--- config.mk ---
export PLATFORM = ihp-sg13g2
export DESIGN_NAME = regfile_wb_arbiter_flat
export DESIGN_NICKNAME = d
export VERILOG_FILES = /design/src/rtl/regfile_wb_arbiter_pkg.sv /design/src/rtl/regfile_wb_arbiter_if.sv /design/src/rtl/regfile_wb_arbiter_wb_result_fifo.sv /design/src/rtl/regfile_wb_arbiter.sv /design/src/flat_wrapper.sv
export SDC_FILE = /design/constraint.sdc
export NUM_CORES = 1
export LEC_CHECK = 0
export BUFFER_PORTS_ARGS = -buffer_cell sg13g2_buf_4
export CAP_MARGIN = 10
export CORE_AREA = 24 24 154 157
export DETAILED_ROUTE_END_ITERATION = 12
export DIE_AREA = 0 0 178 181
export HOLD_SLACK_MARGIN = 0.02
export MAX_ROUTING_LAYER = Metal4
export PLACE_DENSITY = 0.88
export SETUP_SLACK_MARGIN = 0.05
export SLEW_MARGIN = 20
export SYNTH_ARGS = -nofsm -noshare
export SYNTH_HDL_FRONTEND = slang
export SYNTH_HIERARCHICAL = 1
export SYNTH_SLANG_ARGS = --single-unit
--- constraint.sdc ---
create_clock -name clk_i -period 2.7 [get_ports clk_i]
set_clock_uncertainty 0.2 [all_clocks]
set_input_delay 0.405 -clock clk_i [delete_from_list [all_inputs] [get_ports clk_i]]
set_output_delay 0.405 -clock clk_i [all_outputs]
set_load 0.05 [all_outputs]
--- src/rtl/regfile_wb_arbiter_pkg.sv ---
// Shared types for the register-file write-port arbiter: address/data widths,
// MDU result buffer entry layout and the grant-source encoding.
package regfile_wb_arbiter_pkg;

    localparam int REG_ADDR_W = 5;
    localparam int XLEN       = 32;

    typedef struct packed {
        logic                  valid;
        logic                  killed;
        logic [REG_ADDR_W-1:0] rd;
        logic [XLEN-1:0]       data;
    } fifo_entry_t;

    typedef enum logic [1:0] {
        GNT_IDLE,
        GNT_PIPE,
        GNT_FIFO,
        GNT_FORCE
    } gnt_src_e;

endpackage

--- src/rtl/regfile_wb_arbiter_if.sv ---
// Bundle of WB-stage, MDU, issue-stage and register-file write signals seen by
// the write-port arbiter. The arbiter uses the slave modport.
interface regfile_wb_arbiter_if;
    import regfile_wb_arbiter_pkg::*;

    logic                  pipe_we_i;
    logic [REG_ADDR_W-1:0] pipe_rd_i;
    logic [XLEN-1:0]       pipe_data_i;
    logic                  pipe_stall_o;
    logic                  mdu_valid_i;
    logic [REG_ADDR_W-1:0] mdu_rd_i;
    logic [XLEN-1:0]       mdu_data_i;
    logic                  mdu_ready_o;
    logic [REG_ADDR_W-1:0] rs1_label_i;
    logic [REG_ADDR_W-1:0] rs2_label_i;
    logic                  hazard_o;
    logic                  rf_we_o;
    logic [REG_ADDR_W-1:0] rf_rd_o;
    logic [XLEN-1:0]       rf_data_o;

    modport slave (
        input  pipe_we_i, pipe_rd_i, pipe_data_i,
        input  mdu_valid_i, mdu_rd_i, mdu_data_i,
        input  rs1_label_i, rs2_label_i,
        output pipe_stall_o, mdu_ready_o, hazard_o,
        output rf_we_o, rf_rd_o, rf_data_o
    );

    modport master (
        output pipe_we_i, pipe_rd_i, pipe_data_i,
        output mdu_valid_i, mdu_rd_i, mdu_data_i,
        output rs1_label_i, rs2_label_i,
        input  pipe_stall_o, mdu_ready_o, hazard_o,
        input  rf_we_o, rf_rd_o, rf_data_o
    );

endinterface

--- src/rtl/regfile_wb_arbiter_wb_result_fifo.sv ---
// MDU result buffer: in-order FIFO with per-entry kill-by-rd (WAW squash)
// and a source-register match output used for RAW hazard detection.
module wb_result_fifo
    import regfile_wb_arbiter_pkg::*;
#(
    parameter int DEPTH = 2
) (
    input  logic                  clk_i,
    input  logic                  rst_i,
    input  logic                  push_i,
    input  logic [REG_ADDR_W-1:0] push_rd_i,
    input  logic [XLEN-1:0]       push_data_i,
    input  logic                  pop_i,
    input  logic                  kill_i,
    input  logic [REG_ADDR_W-1:0] kill_rd_i,
    input  logic [REG_ADDR_W-1:0] rs1_label_i,
    input  logic [REG_ADDR_W-1:0] rs2_label_i,
    output fifo_entry_t           head_o,
    output logic                  empty_o,
    output logic                  full_o,
    output logic                  match_o
);

    localparam int AW = $clog2(DEPTH);

    fifo_entry_t     mem_q [DEPTH];
    fifo_entry_t     mem_d [DEPTH];
    logic [AW:0]     wr_ptr_q, wr_ptr_d;
    logic [AW:0]     rd_ptr_q, rd_ptr_d;

    assign empty_o = (wr_ptr_q == rd_ptr_q);
    assign full_o  = (wr_ptr_q[AW] != rd_ptr_q[AW]) &&
                     (wr_ptr_q[AW-1:0] == rd_ptr_q[AW-1:0]);
    assign head_o  = mem_q[rd_ptr_q[AW-1:0]];

    always_comb begin
        mem_d    = mem_q;
        wr_ptr_d = wr_ptr_q;
        rd_ptr_d = rd_ptr_q;
        // A newer pipeline write to the same rd makes buffered values obsolete.
        if (kill_i) begin
            for (int i = 0; i < DEPTH; i++) begin
                if (mem_q[i].valid && (mem_q[i].rd == kill_rd_i)) begin
                    mem_d[i].killed = 1'b1;
                end
            end
        end
        if (pop_i && !empty_o) begin
            mem_d[rd_ptr_q[AW-1:0]].valid  = 1'b0;
            mem_d[rd_ptr_q[AW-1:0]].killed = 1'b0;
            rd_ptr_d = rd_ptr_q + (AW+1)'(1);
        end
        if (push_i && !full_o) begin
            mem_d[wr_ptr_q[AW-1:0]].valid  = 1'b1;
            mem_d[wr_ptr_q[AW-1:0]].killed = 1'b0;
            mem_d[wr_ptr_q[AW-1:0]].rd     = push_rd_i;
            mem_d[wr_ptr_q[AW-1:0]].data   = push_data_i;
            wr_ptr_d = wr_ptr_q + (AW+1)'(1);
        end
    end

    always_comb begin
        match_o = 1'b0;
        for (int i = 0; i < DEPTH; i++) begin
            if (mem_q[i].valid && !mem_q[i].killed && (mem_q[i].rd != '0) &&
                ((mem_q[i].rd == rs1_label_i) || (mem_q[i].rd == rs2_label_i))) begin
                match_o = 1'b1;
            end
        end
    end

    always_ff @(posedge clk_i or posedge rst_i) begin
        if (rst_i) begin
            for (int i = 0; i < DEPTH; i++) begin
                mem_q[i].valid  <= 1'b0;
                mem_q[i].killed <= 1'b0;
            end
            wr_ptr_q <= '0;
            rd_ptr_q <= '0;
        end else begin
            mem_q    <= mem_d;
            wr_ptr_q <= wr_ptr_d;
            rd_ptr_q <= rd_ptr_d;
        end
    end

endmodule

--- src/rtl/regfile_wb_arbiter.sv ---
// Register-file write-port arbiter between the WB stage and the buffered MDU.
// Optional same-cycle MDU bypass when idle: define REGFILE_ARB_MDU_BYPASS_EN.
module regfile_wb_arbiter
    import regfile_wb_arbiter_pkg::*;
#(
    parameter int FIFO_DEPTH   = 2,
    parameter int STARVE_LIMIT = 4
) (
    input  logic                 clk_i,
    input  logic                 rst_i,
    regfile_wb_arbiter_if.slave  bus
);

    localparam int             SW         = $clog2(STARVE_LIMIT + 1);
    localparam logic [SW-1:0]  STARVE_MAX = SW'(STARVE_LIMIT);

    fifo_entry_t           head;
    logic                  fifo_empty;
    logic                  fifo_full;
    logic                  fifo_match;
    logic                  pipe_req;
    logic                  head_live;
    logic                  head_killed;
    logic                  mdu_ready;
    logic                  byp;
    logic                  push;
    logic                  pop;
    logic                  kill;
    gnt_src_e              gnt;
    logic                  rf_we;
    logic [REG_ADDR_W-1:0] rf_rd;
    logic [XLEN-1:0]       rf_data;
    logic [SW-1:0]         starve_q, starve_d;

    assign pipe_req    = bus.pipe_we_i && (bus.pipe_rd_i != '0) && !rst_i;
    assign head_live   = !fifo_empty && head.valid && !head.killed;
    assign head_killed = !fifo_empty && head.killed;
    assign mdu_ready   = !fifo_full && !rst_i;

`ifdef REGFILE_ARB_MDU_BYPASS_EN
    assign byp = fifo_empty && !pipe_req && bus.mdu_valid_i &&
                 (bus.mdu_rd_i != '0) && !rst_i;
`else
    assign byp = 1'b0;
`endif

    // rd == 0 results are acknowledged but never stored.
    assign push = bus.mdu_valid_i && mdu_ready && (bus.mdu_rd_i != '0) && !byp;
    assign pop  = head_killed || (gnt == GNT_FIFO) || (gnt == GNT_FORCE);
    assign kill = (gnt == GNT_PIPE);

    always_comb begin
        gnt = GNT_IDLE;
        if (head_live && (starve_q == STARVE_MAX)) begin
            gnt = GNT_FORCE;
        end else if (pipe_req) begin
            gnt = GNT_PIPE;
        end else if (head_live) begin
            gnt = GNT_FIFO;
        end
    end

    always_comb begin
        rf_we   = 1'b0;
        rf_rd   = '0;
        rf_data = '0;
        unique case (gnt)
            GNT_PIPE: begin
                rf_we   = 1'b1;
                rf_rd   = bus.pipe_rd_i;
                rf_data = bus.pipe_data_i;
            end
            GNT_FIFO, GNT_FORCE: begin
                rf_we   = 1'b1;
                rf_rd   = head.rd;
                rf_data = head.data;
            end
            default: begin
                if (byp) begin
                    rf_we   = 1'b1;
                    rf_rd   = bus.mdu_rd_i;
                    rf_data = bus.mdu_data_i;
                end
            end
        endcase
    end

    // Counts cycles the live head has lost arbitration; any pop restarts it.
    always_comb begin
        starve_d = starve_q;
        if (fifo_empty || pop) begin
            starve_d = '0;
        end else if (head_live && (starve_q != STARVE_MAX)) begin
            starve_d = starve_q + SW'(1);
        end
    end

    always_ff @(posedge clk_i or posedge rst_i) begin
        if (rst_i) begin
            starve_q <= '0;
        end else begin
            starve_q <= starve_d;
        end
    end

    wb_result_fifo #(
        .DEPTH (FIFO_DEPTH)
    ) u_fifo (
        .clk_i       (clk_i),
        .rst_i       (rst_i),
        .push_i      (push),
        .push_rd_i   (bus.mdu_rd_i),
        .push_data_i (bus.mdu_data_i),
        .pop_i       (pop),
        .kill_i      (kill),
        .kill_rd_i   (bus.pipe_rd_i),
        .rs1_label_i (bus.rs1_label_i),
        .rs2_label_i (bus.rs2_label_i),
        .head_o      (head),
        .empty_o     (fifo_empty),
        .full_o      (fifo_full),
        .match_o     (fifo_match)
    );

    assign bus.pipe_stall_o = (gnt == GNT_FORCE);
    assign bus.mdu_ready_o  = mdu_ready;
    assign bus.hazard_o     = fifo_match;
    assign bus.rf_we_o      = rf_we;
    assign bus.rf_rd_o      = rf_rd;
    assign bus.rf_data_o    = rf_data;

endmodule

--- src/flat_wrapper.sv ---
// flat-port wrapper written by rule: the top's interface ports become plain ports
module regfile_wb_arbiter_flat import regfile_wb_arbiter_pkg::*;
#(
    parameter int FIFO_DEPTH   = 2,
    parameter int STARVE_LIMIT = 4
)
  (clk_i, rst_i, bus_pipe_we_i, bus_pipe_rd_i, bus_pipe_data_i, bus_mdu_valid_i, bus_mdu_rd_i, bus_mdu_data_i, bus_rs1_label_i, bus_rs2_label_i, bus_pipe_stall_o, bus_mdu_ready_o, bus_hazard_o, bus_rf_we_o, bus_rf_rd_o, bus_rf_data_o);
  regfile_wb_arbiter_if bus_i ();
  input  logic clk_i;
  input  logic rst_i;
  input wire logic [$bits(bus_i.pipe_we_i)-1:0] bus_pipe_we_i;
  input wire logic [$bits(bus_i.pipe_rd_i)-1:0] bus_pipe_rd_i;
  input wire logic [$bits(bus_i.pipe_data_i)-1:0] bus_pipe_data_i;
  input wire logic [$bits(bus_i.mdu_valid_i)-1:0] bus_mdu_valid_i;
  input wire logic [$bits(bus_i.mdu_rd_i)-1:0] bus_mdu_rd_i;
  input wire logic [$bits(bus_i.mdu_data_i)-1:0] bus_mdu_data_i;
  input wire logic [$bits(bus_i.rs1_label_i)-1:0] bus_rs1_label_i;
  input wire logic [$bits(bus_i.rs2_label_i)-1:0] bus_rs2_label_i;
  output wire logic [$bits(bus_i.pipe_stall_o)-1:0] bus_pipe_stall_o;
  output wire logic [$bits(bus_i.mdu_ready_o)-1:0] bus_mdu_ready_o;
  output wire logic [$bits(bus_i.hazard_o)-1:0] bus_hazard_o;
  output wire logic [$bits(bus_i.rf_we_o)-1:0] bus_rf_we_o;
  output wire logic [$bits(bus_i.rf_rd_o)-1:0] bus_rf_rd_o;
  output wire logic [$bits(bus_i.rf_data_o)-1:0] bus_rf_data_o;
  assign bus_i.pipe_we_i = bus_pipe_we_i;
  assign bus_i.pipe_rd_i = bus_pipe_rd_i;
  assign bus_i.pipe_data_i = bus_pipe_data_i;
  assign bus_i.mdu_valid_i = bus_mdu_valid_i;
  assign bus_i.mdu_rd_i = bus_mdu_rd_i;
  assign bus_i.mdu_data_i = bus_mdu_data_i;
  assign bus_i.rs1_label_i = bus_rs1_label_i;
  assign bus_i.rs2_label_i = bus_rs2_label_i;
  assign bus_pipe_stall_o = bus_i.pipe_stall_o;
  assign bus_mdu_ready_o = bus_i.mdu_ready_o;
  assign bus_hazard_o = bus_i.hazard_o;
  assign bus_rf_we_o = bus_i.rf_we_o;
  assign bus_rf_rd_o = bus_i.rf_rd_o;
  assign bus_rf_data_o = bus_i.rf_data_o;
  regfile_wb_arbiter #(.FIFO_DEPTH(FIFO_DEPTH), .STARVE_LIMIT(STARVE_LIMIT)) u_core (.clk_i(clk_i), .rst_i(rst_i), .bus(bus_i));
endmodule
# ---- After elaboration in Yosys (flattened, before gate mapping)
# Index checks and enable logic that the tools add are counted.
dict set report word_totals {
  register_bits 85
  output_inout_bits 41
  elab_cells 112
}
dict set report op_classes {
  add_sub_neg 3
  magnitude_cmp 4
  n_eq_ne 14
  n_mux 37
  n_bitwise 2
  reduce_logical 41
}
# op count
set op_table {}
lappend op_table {{bitwise mux 78 bit} 6}
lappend op_table {{demux 39 bit (select 1 bit)} 6}
lappend op_table {{2-to-1 mux 39 bit} 5}
lappend op_table {{2-to-1 mux 78 bit} 2}
lappend op_table {{2-to-1 mux 38 bit} 2}
lappend op_table {{one-hot mux 32 bit (2 select lines)} 1}
lappend op_table {{2-to-1 mux 37 bit} 1}
lappend op_table {{2-to-1 mux 32 bit} 1}
lappend op_table {{equality test 5 bit} 6}
lappend op_table {{logical AND 1 bit} 23}
lappend op_table {{nonzero test 5 bit} 4}
lappend op_table {{one-hot mux 5 bit (2 select lines)} 1}
lappend op_table {{2-to-1 mux 1 bit} 7}
lappend op_table {{logical NOT 1 bit} 6}
lappend op_table {{2-to-1 mux 2 bit} 3}
lappend op_table {{2-to-1 mux 3 bit} 2}
lappend op_table {{logical OR 1 bit} 5}
lappend op_table {{adder 2 x 1 -> 2 bit, second input constant} 2}
lappend op_table {{equality test 2 bit, second input constant} 2}
lappend op_table {{greater-or-equal comparator 2 bit, second input constant} 2}
lappend op_table {{< comparator 2 x 1 -> 1 bit, second input constant} 2}
lappend op_table {{NOT 1 -> 2 bit} 2}
lappend op_table {{adder 3 x 1 -> 3 bit, second input constant} 1}
lappend op_table {{equality test 3 bit, second input constant} 1}
lappend op_table {{other kinds (8)} 8}

# ---- Depth between registers and ports, before layout
# Gate-level depths: netlist (run 1).
dict set report depth {
  word_depth 19
  depth_mapped 13
  mapped_depth_nobuf 9
}

# ---- By module
# The synthesis (run 1) kept the hierarchy.
# module instances cells_each area_each_um2
set modules_own_cells {}
lappend modules_own_cells {wb_result_fifo 1 312 7301.1}
lappend modules_own_cells {regfile_wb_arbiter 1 157 1789.0}

# ---- Worst setup path before layout (run 1)
# Ideal clock, no wire load.
dict set report synth_path {
  kind {register to output}
  from {register u_core.u_fifo.rd_ptr_q[0]}
  to {output port bus_rf_data_o[22]}
  t_arrival_ns 1.632
  required_ns 2.095
  slack_ns 0.463
  stages_incl_launch_ff 9
  n_path_buf 3
  cell_sequence {dfrbpq_1 buf_1 buf_1 mux2_1 nor2_2 and4_2 nor3_2 buf_8 a21o_1}
}
# element line_no
set synth_lines {}
lappend synth_lines {{from (decl)} regfile_wb_arbiter_wb_result_fifo.sv:29} ;# logic [AW:0] rd_ptr_q, rd_ptr_d;
lappend synth_lines {{from (signal assigned)} regfile_wb_arbiter_wb_result_fifo.sv:83} ;# rd_ptr_q <= rd_ptr_d;
lappend synth_lines {{to (decl)} flat_wrapper.sv:24} ;# output wire logic [$bits(bus_i.rf_data_o)-1:0] bus_rf_data_o;

==> results of run 1 <==
## power groups by stage
| stage | clock [mW] | combinational (mW) | sequential, mW |
|---|---|---|---|
| final | 0.790 | 2.71 | 2.83 |
| after global routing | 0.854 | 2.93 | 2.88 |
| after CTS | 0.804 | 2.68 | 2.83 |
| after detailed placement | 0 | 2.66 | 2.85 |
| after global placement | 0 | 2.57 | 2.82 |
| after floorplan | 0 | 1.99 | 2.72 |
## cell families after synthesis
family                    count (synthesis)  synth area share (%)
AOI/OAI and AO/OA                        61                 7.903
xor gates and xnor gates                 32                 5.110
buffers and inverters                    78                 7.884
DFF                                      85                 45.81
muxes                                   110                 21.96
other                                     1               0.07984
and+or+nand+nor                         102                 11.26
## Yosys cell counts (all sizes together), types with 7 or more instances
cell type	n
a21o	37
inv	51
nor3	47
o21ai	13
xor2	22
buf	27
nand3	7
xnor2	10
nand2b	7
nand2	11
nor2	14
mux2	110
dfrbpq	85
## final timing paths
kind	start	to	slack (ps)	cells past startpoint
worst max-delay path	u_core/u_fifo/rd_ptr_q[0]	bus_rf_data_o[3]	220	9
min in group asynchronous	rst_i	u_core/starve_q[1]	150	2
worst min-delay path	bus_mdu_rd_i[1]	u_core/u_fifo/mem_q[72]	60	3
worst min register to register	u_core/u_fifo/mem_q[39]	u_core/u_fifo/mem_q[39]	120	1
worst max register to register	u_core/u_fifo/wr_ptr_q[0]	u_core/u_fifo/mem_q[48]	410	9
max in group asynchronous	rst_i	u_core/u_fifo/rd_ptr_q[0]	1900	3
## timing repair
action | CTS | global route
hold buffers | 0 | 2
hold endpoints to repair | 0 | 2
resized for setup | 1 | 6
endpoints found under the setup margin | 23 | 31
setup buffers | 2 | 2
pin swaps | 1 | 1
## cell type report
type / instances / share of cell area, %
multi-input combinational: 305 / 35.43
tie: 74 / 4.520
inverter: 51 / 2.336
sequential: 85 / 35.06
clock inverter: 11 / 0.5039
timing repair buffer: 173 / 18.86
clock buffer: 17 / 3.298
## placed cells by master (no fill, tap or decap), drive strengths merged
master | netlist | layout
tiehi | 1 | 74
nand2 | 11 | 11
or4 | 1 | 1
nor4 | 5 | 5
or2 | 1 | 1
buf | 27 | 188
nor3 | 47 | 47
and3 | 2 | 2
a21o | 37 | 37
xor2 | 22 | 22
nor2b | 3 | 3
dfrbpq | 85 | 85
nand2b | 7 | 7
a22oi | 2 | 2
xnor2 | 10 | 10
and2 | 1 | 1
mux2 | 110 | 110
nand3 | 7 | 7
nor2 | 14 | 14
inv | 51 | 62
nand4 | 2 | 2
o21ai | 13 | 13
a221oi | 5 | 5
and4 | 1 | 1
a21oi | 4 | 4
dlygate4sd3 | 0 | 2
## worst max-delay path, cell delays in order (launching register included)
cell	delay [ps]
dfrbpq_1	230
buf_1	160
buf_2	180
buf_2	180
buf_1	240
mux2_1	160
inv_1	30
nor3_1	120
a21o_1	110
buf_4	130
## state kept, by name, indices dropped and copies added, names as in the netlist
register	cells
u_core/starve_q	3
u_core/u_fifo/mem_q	78
u_core/u_fifo/rd_ptr_q	2
u_core/u_fifo/wr_ptr_q	2
## metrics by stage
step	instances	power (mW)	instance area, µm²
floorplan	542	4.711	9620
global placement	682	5.394	11340
detailed placement	682	5.509	11340
CTS	712	6.318	11820
global route	716	6.661	11880
finish	716	6.335	11880
## routing by layer
layer   global-route usage (%)  vias to the layer above  part of all wire (%)
Metal3                   13.02                      130                    42
Metal2                   21.65                     1828                    54
Metal4                  0.2747                        0                   4.1
Metal5                       -                        -                     0
Metal1                       -                     2091                     -
==> flow_metrics.py, run 1 <==
metrics = {
    "global_route": {
        "grt_max_degree": 17,
        "grtUsageTotal_pct": 11.76,
        "antenna_found_initial": 0,
        "grt_pass1_vias": 4378,
        "grt_remaining_overflow": 0,
        "grt_first_pass_wirelength_um": 31260,
    },
    "route": {
        "post_drt_wl_per_cell_um": 28.37,
        "route.metal4.wl_um": 823,
        "drt-initial-drc-count": 255,
        "metal3_length_um": 8585,
        "drtAntennaViolNets": 0,
        "drt-total-wl_um": 20310,
        "first_pass_iters": 4,
        "vias": 4049,
        "drc_errors": 0,
        "routedLengthmetal2_um": 10900,
        "vias_per_cell": 5.655,
    },
    "pwr": {
        "power.density_nw_per_um2": 533.2,
        "clkPwrFrac_pct": 12.5,
        "intPower_mw": 4.281,
        "leakage_nw": 392.3,
        "peakVddDrop_mv": 9.016,
        "pwr-share-seq_pct": 44.7,
        "power.net_switching_mw": 2.054,
        "swShare_pct": 32.42,
        "power_frac_comb_pct": 42.8,
    },
    "finish": {
        "area_delta_synth_final_pct": 30.72,
        "seq_area_um2": 4166,
        "fillerInstances": 746,
        "fin_util_pct": 71.34,
        "final_nets": 795,
        "num_antenna_cells": 0,
        "drive_above_1_share_pct": 24.44,
        "multiInputGateArea_um2": 4209,
    },
    "synthesis": {
        "synth_area_leaders": "dfrbpq_1 (46%), mux2_1 (22%), a21o_1 (5.2%), xor2_1 (3.5%), nor3_1 (3.5%)",
        "ys_ff_latch": 85,
        "synth_warnings": 7,
        "synth_cell_types": 34,
        "synthCells": 469,
        "ys.flop_type": "dfrbpq_1",
        "syn_area_per_cell_um2": 19.38,
        "yosysSeqAreaShare_pct": 45.81,
        "synth_top_area_cell": "dfrbpq_1",
        "synthesis.area_um2": 9090,
        "synth_top_area_share_pct": 45.81,
    },
    "cts": {
        "root_buffer": "buf_4",
        "h-tree-depth": 4,
        "clkSinkCount": 85,
        "clk_pin_slew_ps": 30,
        "clk_latency_ps": 330,
        "cts_buffers": 17,
        "tritoncts": "built",
        "cts_buffer_depth": 2,
    },
    "run_status": {
        "violations": "fanout limit",
        "status": "complete, but fails checks",
    },
    "floorplanning": {
        "start_util_pct": 54.58,
        "die_height_um": 181,
        "fp.dieArea_um2": 32220,
        "rows": 34,
        "core_um2": 16660,
        "die_w_um": 178,
        "n_tap_cell": 0,
        "ios": 129,
    },
    "timing": {
        "fin_tns_setup_ps": 0,
        "final-max-slew-violation-count": 0,
        "slew_headroom_pct": 83.23,
        "worst_pin_slew_ps": 420.5,
        "final_hold_viol_count": 0,
        "period_share_pct": 91.68,
        "finalSetupViolCount": 0,
        "fin_crit_ps": 2475,
        "fmax_ghz": 0.4040,
        "rsz0062_at_grt": "no",
        "hold_ws_ps": 56.72,
        "drv_fanout": 1,
        "setup_slack_ps": 224.6,
    },
    "job": {
        "maxCapViolations": 0,
    },
    "placed_design": {
        "dp.final_hpwl_um": 16600,
        "io_buffer_count": 128,
        "place.gp.congestion": 0.7002,
        "post-place-ws_ps": 305.7,
    },
    "worst_setup_path": {
        "cp.required_ps": 2100,
        "crit_type": "reg2out",
        "cp-start-kind": "flop",
        "cp-end-kind": "output pin",
        "path_max_fanout": 8,
        "arrival_ps": 1870,
    },
    "min_path": {
        "hp-class": "in2reg",
    },
}
No activity file was read; power rests on OpenSTA's default activity.
==> run 2: changes to the inputs <==
CORE_AREA = 24 24 160 163   (was 24 24 154 157)
DIE_AREA = 0 0 184 187   (was 0 0 178 181)
PLACE_DENSITY = 0.85   (was 0.88)
clock period = 2.2 ns   (was 2.7 ns; I/O delays follow)
==> flow_metrics.py, run 2 (same netlist as run 1, synthesis figures left out) <==
metrics = {
    "floorplanning": {
        "core_um2": 18490,
        "n_tap_cell": 0,
        "die_height_um": 187,
        "start_util_pct": 49.18,
        "die_w_um": 184,
        "rows": 36,
        "ios": 129,
        "fp.dieArea_um2": 34410,
    },
    "timing": {
        "final-max-slew-violation-count": 0,
        "fin_crit_ps": 2199,
        "final_hold_viol_count": 0,
        "rsz0062_at_grt": "yes",
        "worst_pin_slew_ps": 221.0,
        "finalSetupViolCount": 0,
        "fmax_ghz": 0.4547,
        "drv_fanout": 1,
        "hold_ws_ps": 65.86,
        "period_share_pct": 99.96,
        "setup_slack_ps": 0.8165,
        "slew_headroom_pct": 91.19,
    },
    "global_route": {
        "grt_first_pass_wirelength_um": 31870,
        "grt_util_metal4_pct": 0.05337,
        "metal3_usage_pct": 11.40,
        "grtUsageTotal_pct": 11.25,
        "grt_pass1_vias": 4513,
        "grt_max_degree": 17,
        "antenna_found_initial": 0,
        "grt_remaining_overflow": 0,
        "grt.metal2_usage_pct": 22.24,
        "grt_busiest_layer": "Metal2",
    },
    "finish": {
        "drive_above_1_share_pct": 26.90,
        "fillerInstances": 769,
        "mostFrequentLayoutCell": "buf_4",
        "reg_top3": "u_core/u_fifo/mem_q: 78 flops, u_core/starve_q: 3 flops",
        "final_nets": 841,
        "num_antenna_cells": 0,
        "area_delta_synth_final_pct": 42.22,
        "largest_reg_flops": 78,
        "fin_util_pct": 69.94,
        "largest_register": "u_core/u_fifo/mem_q",
        "most-common-layout-cells": "buf_4 (119), mux2_1 (110), dfrbpq_1 (81)",
        "final_cells": 762,
    },
    "placed_design": {
        "dp.final_hpwl_um": 15900,
        "place.gp.congestion": 0.6867,
        "io_buffer_count": 128,
        "post-place-ws_ps": 109.0,
        "placed_cells": 682,
    },
    "worst_setup_path": {
        "path_max_fanout": 8,
        "crit_type": "reg2out",
        "path_common_cell": "buf_4",
        "cp.buffers_inverters": 4,
        "cp-start-kind": "flop",
        "worstPathCellList": "buf_2, mux2_1, nor2_2, nand2_2, buf_8, buf_4, nor3_1, a21o_1, buf_4",
        "cp.required_ps": 1670,
        "critical-path-slowest-cell": "dfrbpq_2",
        "cp_slowest_stage_delay_ps": 210,
        "arrival_ps": 1670,
        "crit_family": "buffers and inverters",
        "cp-end-kind": "output pin",
    },
    "route": {
        "first_pass_iters": 4,
        "drt-initial-drc-count": 199,
        "drt-total-wl_um": 21160,
        "vias_per_cell": 5.550,
        "post_drt_wl_per_cell_um": 27.77,
        "drc_errors": 0,
        "drtAntennaViolNets": 0,
        "vias": 4229,
    },
    "run_status": {
        "status": "complete, but fails checks",
        "violations": "fanout limit",
    },
    "cts": {
        "tritoncts": "built",
        "clk_latency_ps": 330,
        "h-tree-depth": 4,
        "root_buffer": "buf_4",
        "clkSinkCount": 85,
        "cts_buffer_depth": 2,
        "cts_buffers": 17,
        "clk_pin_slew_ps": 40,
    },
    "pwr": {
        "leakage_nw": 475.7,
        "power.density_nw_per_um2": 634.9,
        "peakVddDrop_mv": 9.235,
        "power_mw": 8.208,
    },
    "min_path": {
        "hp-class": "in2async",
    },
    "job": {
        "maxCapViolations": 0,
    },
}
## run 2: cell types whose count changed in the layout (fill, tap and decap cells not counted), sizes merged
cell | previous run | this run
dlygate4sd3 | 2 | 37
buf | 188 | 199
## run 2: per-stage QoR
step | setup TNS [ps] | cell area, µm²
3_3_place_gp | 0 | 11350
2_1_floorplan | 0 | 9622
3_5_place_dp | 0 | 11350
6_report | 0 | 12930
5_1_grt | -95.71 | 12930
4_1_cts | 0 | 12510
## run 2: path summary, 6_finish.rpt
path / start / end / slack [ps] / cells after the start
setup / recovery: u_core/u_fifo/rd_ptr_q[0] / bus_rf_data_o[10] / 0.8 / 9
hold / removal: rst_i / u_core/starve_q[1] / 70 / 2
setup reg to reg: u_core/u_fifo/rd_ptr_q[0] / u_core/u_fifo/mem_q[12] / 180 / 10
hold reg to reg: u_core/u_fifo/mem_q[76] / u_core/u_fifo/mem_q[76] / 110 / 2
max in group asynchronous: rst_i / u_core/u_fifo/wr_ptr_q[1] / 1490 / 3
min in group clk_i: u_core/u_fifo/mem_q[76] / u_core/u_fifo/mem_q[76] / 110 / 2
## run 2: what timing repair did
action | CTS | global route
setup buffers | 6 | 10
hold buffers | 37 | 0
pin swaps | 5 | 22
endpoints found under the setup margin | 36 | 99
hold endpoints to repair | 74 | 0
gates resized for setup | 16 | 46
## run 2: area by class of cell
class / count / area [µm²] / share of cell area (%)
multi-input combinational: 305 / 4267 / 33.01
sequential: 85 / 4171 / 32.27
timing repair buffer: 219 / 3222 / 24.93
tie: 74 / 537.1 / 4.154
clock buffer: 17 / 391.9 / 3.032
inverter: 51 / 277.6 / 2.147
clock inverter: 11 / 59.88 / 0.4632
## run 2: metal layers
metal / wire, µm / part of all wire [%]
Metal2: 12360 / 58
Metal3: 8203 / 39
Metal4: 600 / 2.8
Metal5: 0 / 0
## run 2: power breakdown
part / internal, mW / switching (mW)
registers: 3.10 / 0.367
logic: 1.90 / 1.87
clock network: 0.563 / 0.411
==> run 3: changes to the inputs <==
CORE_AREA = 24 24 163 166   (was 24 24 160 163)
DIE_AREA = 0 0 187 190   (was 0 0 184 187)
PLACE_DENSITY = 0.82   (was 0.85)
RECOVER_POWER = 25   (was default)
==> flow_metrics.py, run 3 (same netlist as run 1, synthesis figures left out) <==
metrics = {
    "cts": {
        "h-tree-depth": 4,
        "cts_buffer_depth": 2,
        "root_buffer": "buf_8",
        "tritoncts": "built",
        "clkSinkCount": 85,
        "cts_buffers": 17,
        "clk_latency_ps": 290,
        "clk_pin_slew_ps": 30,
    },
    "global_route": {
        "grtUsageTotal_pct": 10.55,
        "grt_first_pass_wirelength_um": 30590,
        "grt_max_degree": 17,
        "grt_remaining_overflow": 0,
        "grt_pass1_vias": 4318,
        "antenna_found_initial": 0,
    },
    "worst_setup_path": {
        "crit_start": "u_core/u_fifo/rd_ptr_q[0]",
        "rrSetupSlack_ps": 20,
        "reg2reg_from": "u_core/u_fifo/rd_ptr_q[0]",
        "cp-start-kind": "flop",
        "path_max_fanout": 5,
        "cp.required_ps": 2160,
        "arrival_ps": 2140,
        "worst_r2r_endpoint": "u_core/starve_q[2]",
        "worst-r2r-cell-count": 20,
        "cp-end-kind": "flop",
        "crit_type": "reg2reg",
        "crit_end": "u_core/starve_q[2]",
    },
    "route": {
        "first_pass_iters": 4,
        "vias_per_cell": 5.435,
        "vias": 4169,
        "drc_errors": 0,
        "drt-initial-drc-count": 267,
        "drtAntennaViolNets": 0,
        "post_drt_wl_per_cell_um": 27.38,
        "drt-total-wl_um": 21000,
    },
    "timing": {
        "period_share_pct": 99.09,
        "rsz0062_at_grt": "yes",
        "fmax_ghz": 0.4587,
        "slew_headroom_pct": 90.14,
        "final-max-slew-violation-count": 0,
        "final_hold_viol_count": 0,
        "worst_pin_slew_ps": 247.3,
        "drv_fanout": 1,
        "finalSetupViolCount": 0,
        "fin_crit_ps": 2180,
    },
    "floorplanning": {
        "die_w_um": 187,
        "die_height_um": 190,
        "ios": 129,
        "start_util_pct": 48.15,
        "rows": 36,
        "core_um2": 18880,
        "n_tap_cell": 0,
        "fp.dieArea_um2": 35530,
    },
    "finish": {
        "mostFrequentLayoutCell": "buf_4",
        "reg_top3": "u_core/u_fifo/mem_q: 78 flops, u_core/starve_q: 3 flops",
        "most-common-layout-cells": "buf_4 (131), mux2_1 (110), dfrbpq_1 (82)",
        "area_delta_synth_final_pct": 44.23,
        "drive_above_1_share_pct": 26.60,
        "largest_register": "u_core/u_fifo/mem_q",
        "final_nets": 846,
        "num_antenna_cells": 0,
        "largest_reg_flops": 78,
        "fin_util_pct": 69.45,
    },
    "job": {
        "maxCapViolations": 0,
    },
    "pwr": {
        "power_mw": 8.771,
        "leakage_nw": 484.5,
        "power.density_nw_per_um2": 669.0,
        "peakVddDrop_mv": 7.884,
    },
    "run_status": {
        "status": "complete, but fails checks",
        "violations": "fanout limit",
    },
    "placed_design": {
        "place.gp.congestion": 0.7052,
        "io_buffer_count": 128,
        "dp.final_hpwl_um": 16340,
    },
    "min_path": {
        "hp-class": "in2reg",
    },
}
==> run 3: changes by cell type in the layout (fill, tap and decap cells not counted), sizes merged <==
| cell | previous run | this run |
|---|---|---|
| dlygate4sd3 | 37 | 25 |
| buf | 199 | 216 |
==> run 3: routing by layer <==
layer   GRT usage, %  routed length, µm
Metal5             -                  0
Metal2         19.92              12010
Metal4       0.02488                397
Metal3         11.46               8592
==> run 3: repair_timing <==
item                                    4_1_cts  5_1_grt
endpoints found under the setup margin       37      100
gates resized for setup                      11       38
endpoints found under the hold margin        21        9
setup buffers                                 5       26
hold buffers                                 17        8
pin swaps                                     6       13
==> run 3: cell type report <==
class	count	area, µm²
multi-input cells	305	4275
flip-flops and latches	85	4169
clock buffers	17	749.3
fillers	835	5766
inverters	51	277.6
tie cells	74	537.1
clock inverters	11	59.88
repair buffers	224	3043
==> run 3: how the worst min path moves through the flow <==
stage          cells past startpoint                       to  slack [ps]                     from
2_1_floorplan                      2  u_core/u_fifo/mem_q[76]          70  u_core/u_fifo/mem_q[76]
3_3_place_gp                       2  u_core/u_fifo/mem_q[76]         100  u_core/u_fifo/mem_q[76]
3_5_place_dp                       2  u_core/u_fifo/mem_q[76]         100  u_core/u_fifo/mem_q[76]
4_1_cts                            2  u_core/u_fifo/mem_q[27]          20       bus_mdu_data_i[27]
5_1_grt                            2   u_core/u_fifo/mem_q[7]          20        bus_mdu_data_i[7]
6_report                           2  u_core/u_fifo/mem_q[55]          40       bus_mdu_data_i[16]
==> run 3: critical path, stage by stage, from the launching register on <==
cell      delay, ps
dfrbpq_2        210
xor2_1          170
nor2_2           80
nor2_2           90
buf_1            90
buf_1            60
buf_1            70
buf_1            70
buf_1            70
buf_1            70
buf_1            60
buf_1            70
buf_1            80
buf_1            70
buf_1            60
buf_1            60
buf_1            60
buf_1            60
nand4_1         140
xor2_1          140
nor2_1           70
==> run 3: report_power, final <==
part | total (mW) | internal (mW) | switching, mW
sequential | 3.47 | 3.10 | 0.367
combinational | 3.71 | 1.85 | 1.86
clock | 1.59 | 1.10 | 0.490
==> run 3: stage by stage <==
stage | std cells | instance area [µm²] | hold WS, ps | TNS (ps) | setup slack (ps)
floorplan | 542 | 9622 | 71.95 | 0 | 106.1
global placement | 683 | 11400 | 100.1 | 0 | 28.13
detailed placement | 683 | 11400 | 99.54 | -51.56 | -14.38
CTS | 733 | 12570 | 20.94 | 0 | 56.23
global route | 767 | 13110 | 21.59 | -185.4 | -126.3
finish | 767 | 13110 | 35.98 | 0 | 20.01
